## src/rtl/imem_resp_pkg.sv

```systemverilog
// Shared types and constants for the instruction-memory responder.
package imem_resp_pkg;

    localparam int INST_W = 16;
    localparam logic [INST_W-1:0] NOP_INST = 16'h0800;

    typedef enum logic [1:0] {
        IDLE = 2'd0,
        WAIT = 2'd1,
        HOLD = 2'd2
    } state_t;

endpackage

```

## src/rtl/imem_array.sv

```systemverilog
// Instruction storage: synchronous write, registered read; a same-word write
// and read on one edge returns the old word.
module imem_array
    import imem_resp_pkg::*;
#(
    parameter int ADDR_W = 8
) (
    input  logic              clk,
    input  logic              rst,
    input  logic              wr_en,
    input  logic [ADDR_W-1:0] wr_addr,
    input  logic [INST_W-1:0] wr_data,
    input  logic              rd_en,
    input  logic [ADDR_W-1:0] rd_addr,
    output logic [INST_W-1:0] rd_data
);

    logic [INST_W-1:0] mem [2**ADDR_W];

    always_ff @(posedge clk) begin
        if (wr_en) begin
            mem[wr_addr] <= wr_data;
        end
    end

    // Read register is cleared so resp_inst reads 0 out of reset.
    always_ff @(posedge clk or negedge rst) begin
        if (!rst) begin
            rd_data <= '0;
        end else if (rd_en) begin
            rd_data <= mem[rd_addr];
        end
    end

endmodule

```

## src/rtl/imem_resp.sv

```systemverilog
// Instruction-memory responder: accepts fetch addresses, returns the addressed
// word after LATENCY cycles, supports backpressure, flush and preload.
module imem_resp
    import imem_resp_pkg::*;
#(
    parameter int LATENCY = 2,
    parameter int ADDR_W  = 8
) (
    input  logic              clk,
    input  logic              rst,
    input  logic              req_valid,
    input  logic [15:0]       req_addr,
    output logic              req_ready,
    input  logic              flush,
    output logic              resp_valid,
    output logic [INST_W-1:0] resp_inst,
    output logic [15:0]       resp_addr,
    output logic              resp_err,
    input  logic              resp_ready,
    input  logic              ld_en,
    input  logic [ADDR_W-1:0] ld_addr,
    input  logic [INST_W-1:0] ld_data
);

    state_t      state_q, state_d;
    logic [2:0]  cnt_q, cnt_d;
    logic [15:0] addr_q;
    logic        load;
    logic        accept;
    logic        fault;
    logic [INST_W-1:0] rd_data;

    assign accept = req_valid & req_ready;
    assign fault  = addr_q[0] | ((addr_q >> (ADDR_W + 1)) != 16'd0);

    always_comb begin
        state_d   = state_q;
        cnt_d     = cnt_q;
        req_ready = 1'b0;
        load      = 1'b0;
        case (state_q)
            IDLE: begin
                req_ready = !flush;
                if (req_valid) begin
                    state_d = WAIT;
                    cnt_d   = 3'(LATENCY - 1);
                end
            end
            WAIT: begin
                if (cnt_q != 3'd0) begin
                    cnt_d = cnt_q - 3'd1;
                end else begin
                    load    = 1'b1;
                    state_d = HOLD;
                end
            end
            HOLD: begin
                req_ready = resp_ready & !flush;
                if (resp_ready) begin
                    if (req_valid) begin
                        state_d = WAIT;
                        cnt_d   = 3'(LATENCY - 1);
                    end else begin
                        state_d = IDLE;
                    end
                end
            end
            default: state_d = IDLE;
        endcase
        // Redirect overrides everything, including a pending load.
        if (flush) begin
            state_d = IDLE;
            cnt_d   = 3'd0;
            load    = 1'b0;
        end
    end

    always_ff @(posedge clk or negedge rst) begin
        if (!rst) begin
            state_q    <= IDLE;
            cnt_q      <= 3'd0;
            resp_valid <= 1'b0;
            resp_addr  <= 16'd0;
            resp_err   <= 1'b0;
        end else begin
            state_q <= state_d;
            cnt_q   <= cnt_d;
            if (flush) begin
                resp_valid <= 1'b0;
            end else if (load) begin
                resp_valid <= 1'b1;
                resp_addr  <= addr_q;
                resp_err   <= fault;
            end else if (state_q == HOLD && resp_ready) begin
                resp_valid <= 1'b0;
            end
        end
    end

    always_ff @(posedge clk) begin
        if (accept) begin
            addr_q <= req_addr;
        end
    end

    imem_array #(.ADDR_W(ADDR_W)) u_array (
        .clk     (clk),
        .rst     (rst),
        .wr_en   (ld_en),
        .wr_addr (ld_addr),
        .wr_data (ld_data),
        .rd_en   (load & !fault),
        .rd_addr (addr_q[ADDR_W:1]),
        .rd_data (rd_data)
    );

    // Faulted fetches never read the array; present the NOP instead.
    assign resp_inst = resp_err ? NOP_INST : rd_data;

endmodule
```

## config.mk

```make
export PLATFORM = ihp-sg13g2
export DESIGN_NAME = imem_resp
export DESIGN_NICKNAME = d
export VERILOG_FILES = /design/src/rtl/imem_resp_pkg.sv /design/src/rtl/imem_array.sv /design/src/rtl/imem_resp.sv
export SDC_FILE = /design/constraint.sdc
export NUM_CORES = 2
export LEC_CHECK = 0
export BUFFER_PORTS_ARGS = -buffer_cell sg13g2_buf_4
export CAP_MARGIN = 20
export CORE_MARGIN = 20
export CORE_UTILIZATION = 45
export CTS_BUF_LIST = sg13g2_buf_4
export CTS_CLUSTER_DIAMETER = 200
export DETAILED_ROUTE_END_ITERATION = 16
export PLACE_DENSITY_LB_ADDON = 0.08
export SYNTH_ARGS = -nofsm -noshare
export SYNTH_HDL_FRONTEND = slang
export SYNTH_SLANG_ARGS = --single-unit
```

## constraint.sdc

```tcl
create_clock -name clk -period 1.95 [get_ports clk]
set_clock_uncertainty 0.15 [all_clocks]
set_input_delay 0.39 -clock clk [delete_from_list [all_inputs] [get_ports clk]]
set_output_delay 0.39 -clock clk [all_outputs]
set_load 0.005 [all_outputs]
```

# Yosys cells after proc, flatten, opt, wreduce, memory -nomap -nowiden
# Memory sizes are Yosys's and may differ from the RTL's. A register that Yosys moved wholly into a read port is not among the register bits.
# Index checks and enable logic that the tools add are counted.
# totals
memories	1
regBits	39
ramBits	4096
in_bits	46
elab_cells	52
# memory_table
memory	words	word_bits	rd	rd_clocked_by_memory_dff	wr	line	text
u_array.mem	256	16	1	1	1	imem_array.sv:18	logic [INST_W-1:0] mem [2**ADDR_W];
# op_classes
reduce_logical	12
addsub	1
n_eq_ne	6
bitwise_logic	5
n_mux	21
# op_table
op	count
2-to-1 mux 16 bit	1
nonzero test 16 bit	1
2-to-1 mux 3 bit	4
!= test 3 bit, second input constant	4
2-to-1 mux 1 bit	9
one-hot mux 3 bit (3 select lines)	1
2-to-1 mux 2 bit	4
one-hot mux 2 bit (3 select lines)	1
AND reduction 3 bit	2
nonzero test 3 bit	2
nonzero test 4 bit	1
AND 1 bit	3
zero test 1 bit	3
subtractor 3 x 1 -> 3 bit, second input constant	1
== test 2 x 1 -> 1 bit, second input constant	1
== test 2 bit, second input constant	1
zero test 2 bit	1
one-hot mux 1 bit (2 select lines)	1
AND reduction 2 bit	1
logical AND 1 bit	1
NOT 1 bit	1
bitwise OR 1 bit	1

# Depth between registers and ports, before layout
# depth
ltp_word	6
ltp_mapped	13

# Modules after synthesis
# From an unflattened synthesis, not the netlist that was laid out.
# hier_totals
hier_cells	12828
area_unflattened_um2	360150.1
# by_module_without_submodules
module	seq_area_each_um2	n_inst	area_each_um2	cells_each
imem_array	201441.9	1	357078.3	12697
imem_resp	1910.6	1	3071.8	131

# Worst setup path after synthesis
# No wires, ideal clock.
# synth_timing
path_type	input-to-reg
from	input ld_addr[2]
to	memory u_array.mem[71][10]
cell_stages	10
n_path_buf	6
arrival_time_ns	1.398
setup_slack_ns	0.280
required_ns	1.678
cell_sequence	buf_2 > and3_1 > buf_2 > nand3_1 > buf_2 > buf_4 > nor2_1 > buf_4 > buf_4 > mux2_1
# synth_rtl
element	line	text
start: declaration	imem_resp.sv:21	input logic [ADDR_W-1:0] ld_addr,
end: declaration	imem_array.sv:18	
# Straight into the memory's write port.

==> impl_metrics.env <==
export IMPL_outcome="finished, violations left"
export IMPL_failed_checks="max-fanout violations, negative setup slack"
export IMPL_wl_metal2_microns=448000
export IMPL_gpl_final_weighted_congestion=0.521
export IMPL_path_class="flip-flop to flip-flop"
export IMPL_setup_violations=352
export IMPL_final_layout_size_suffix_gt1_share_pct=15.9
export IMPL_vias=121558
export IMPL_hp_class="flip-flop to flip-flop"
export IMPL_drtAntennaViolNets=0
export IMPL_maxCapViolations=0
export IMPL_synth_area_top_cells="dfrbpq_1 57%, mux2_1 22%, mux4_1 10%"
export IMPL_cts_sinks=4151
export IMPL_peakVddDrop_mv=15.2
export IMPL_nWellTaps=0
export IMPL_grt_antenna_before_repair=69
export IMPL_avgSynthCellArea_sq_um=27.6
export IMPL_rsz0062_at_grt="yes"
export IMPL_clk_latency_ns=0.98
export IMPL_yosys_cell_count_top_type="mux2_1"
export IMPL_clk_pin_slew_ns=0.06
export IMPL_cts_tree="done"
export IMPL_yosys_top_cells_count="4394 x mux2_1, 4151 x dfrbpq_1, 960 x mux4_1"
export IMPL_power_mw=195
export IMPL_grt_pass1_vias=130745
export IMPL_wl_metal4_microns=28800
export IMPL_dominantRegCellSynth="dfrbpq_1"
export IMPL_path_max_fanout=8
export IMPL_p_leak_nw=25100
export IMPL_std_cell_rows=234
export IMPL_drt_iter0_drc=6857
export IMPL_clockRootBuffer="buf_4"
export IMPL_cts_buffer_depth=5
export IMPL_max_slew_margin_pct=71.9
export IMPL_io_buffers=80
export IMPL_yosys_area_top_type="dfrbpq_1"
export IMPL_place_area_sq_um=418000
export IMPL_dp_hpwl_microns=709000
export IMPL_gr_total_overflow=0
export IMPL_grt_pass1_wl_microns=1240000
export IMPL_fin_crit_ns=2.57
export IMPL_routed_via_density=6.12
export IMPL_yosysTopAreaCellShare_pct=57.0
export IMPL_period_share_pct=132
export IMPL_worstPathArrival_ns=3.24
export IMPL_use_metal4_pct=0.485
export IMPL_busiest_layer="Metal2"
export IMPL_first_pass_iters=5
export IMPL_cts_buffers=716
export IMPL_die_area_sq_um=865000
export IMPL_p_per_area_nw_per_um2=449
export IMPL_area_growth_pct=21.9
export IMPL_dr_wl_metal3_microns=434000
export IMPL_fanout_violations=9
export IMPL_h_tree_depth=7
export IMPL_crit_required_ns=2.62
export IMPL_io_pins=81
export IMPL_final_hold_violation_count=0
export IMPL_drv_slew=0
export IMPL_grt_util_metal3_pct=22.9
export IMPL_synth_seq_area_share_pct=57.0
export IMPL_core_area_sq_um=787000
export IMPL_start_util_pct=45.3
export IMPL_stdcell_area_sq_um=435000
export IMPL_ys_ff_latch=4151
export IMPL_totalWireLength_microns=911000
export IMPL_cp_end_kind="flip-flop"
export IMPL_drc=0
export IMPL_max_freq_ghz=0.389
export IMPL_die_w_microns=930
export IMPL_max_slew_worst_pin_slew_ns=0.704
export IMPL_setup_ws_ns=-0.619
export IMPL_grt_max_degree=17
export IMPL_syn_instance_count=12901
export IMPL_yosysWarnings=1
export IMPL_die_y_microns=930
export IMPL_worstSetupStartpointType="flip-flop"
export IMPL_yosysUniqueCellTypes=34
export IMPL_wl_per_cell_microns=45.8
export IMPL_nets=19897
export IMPL_global_route_usage_metal2_pct=29.8
export IMPL_netlist_area_sq_um=357000
export IMPL_grtUsageTotal_pct=13.2
## stage by stage
step | hold slack [ns] | std cells | util (%) | setup TNS [ns] | worst slack [ns]
5_1_grt | 0.0785 | 19867 | 55.2 | -22.22 | -0.751
3_5_place_dp | 0.131 | 18903 | 53.1 | -78.67 | -1.05
6_report | 0.142 | 19878 | 55.2 | -26.25 | -0.619
3_3_place_gp | 0.127 | 18898 | 53.1 | -73.05 | -0.908
4_1_cts | 0.0187 | 19819 | 55.1 | -18.59 | -0.667
2_1_floorplan | 0.114 | 17012 | - | 0 | 0.280
## flip-flops by register name, summed over array words and instances, names as in the netlist
signal and count:
resp_err 1, addr_q 16, u_array.rd_data 16, resp_valid 1, resp_addr 16, state_q 2, u_array.mem 4096, cnt_q 3
## cells in the final DEF (no fill, tap or decap), types with 19 or more instances in the layout
cell / count
mux2_1: 4384
dfrbpq_1: 4123
tiehi: 4112
buf_4: 1271
buf_1: 1239
mux4_1: 960
buf_8: 843
buf_2: 627
nor2_1: 373
o21ai_1: 289
buf_16: 278
nand2b_1: 211
nand2_1: 198
a22oi_1: 127
dlygate4sd3_1: 124
a221oi_1: 105
nand3_1: 96
a21oi_1: 84
a21o_1: 43
and2_1: 41
nand4_1: 38
nor3_1: 34
dfrbpq_2: 28
nor2b_1: 23
antennanp: 21
nor2b_2: 19
inv_1: 19
## logic make-up after synthesis
kind of cell / Yosys count / synth area share, %
other: 1 / 0.00204
AOI/OAI and AO/OA: 668 / 1.97
muxes: 5354 / 32.6
DFF: 4151 / 57.0
and+or+nand+nor: 1166 / 2.77
buffers and inverters: 1561 / 5.63
## routing by layer
metal | part of all wire (%) | up-vias
Metal1 | - | 61338
Metal2 | 49 | 57942
Metal4 | 3.2 | 45
Metal3 | 48 | 2233
Metal5 | 0.074 | -
## final cells by class
class	count	area, sq um
Fill cell	39586	352000
Sequential cell	4151	203000
Multi-Input combinational cell	7188	134000
Timing Repair Buffer	3659	57200
Tie cell	4112	29800
Clock buffer	723	10500
Inverter	23	134
Antenna cell	21	114
Clock inverter	1	5.44
## critical path: stages (launching register included)
cell and delay, ns:
dfrbpq_2 0.21, buf_16 0.09, buf_16 0.09, buf_16 0.09
buf_16 0.08, buf_16 0.07, buf_2 0.19, o21ai_1 0.17
a221oi_1 0.25, o21ai_1 0.11, mux4_1 0.31, a221oi_1 0.41
or3_1 0.18
## power by group
group | internal, mW | switching (mW)
clock | 13.8 | 20.4
combinational | 21.5 | 17.6
sequential | 120 | 1.54
total | 155 | 39.6
## path summary, 6_finish.rpt
| check | startpoint | end | slack [ns] | cells after the start |
|---|---|---|---|---|
| max in group asynchronous | rst | resp_addr[3] | 0.26 | 5 |
| min in group asynchronous | rst | u_array.rd_data[2] | 0.55 | 4 |
| max reg2reg | addr_q[3] | u_array.rd_data[11] | -0.62 | 12 |
| min reg2reg | cnt_q[2] | cnt_q[2] | 0.14 | 1 |
| max | addr_q[3] | u_array.rd_data[11] | -0.62 | 12 |
| min | cnt_q[2] | cnt_q[2] | 0.14 | 1 |
## what timing repair did
action,in CTS,in global routing
endpoints found under the setup margin,51,86
pin swaps,88,66
gates resized for setup,332,84
hold buffers,118,8
endpoints found under the hold margin,4173,26
setup buffers,88,42
Note: power is estimated with default switching activity, not from simulation.
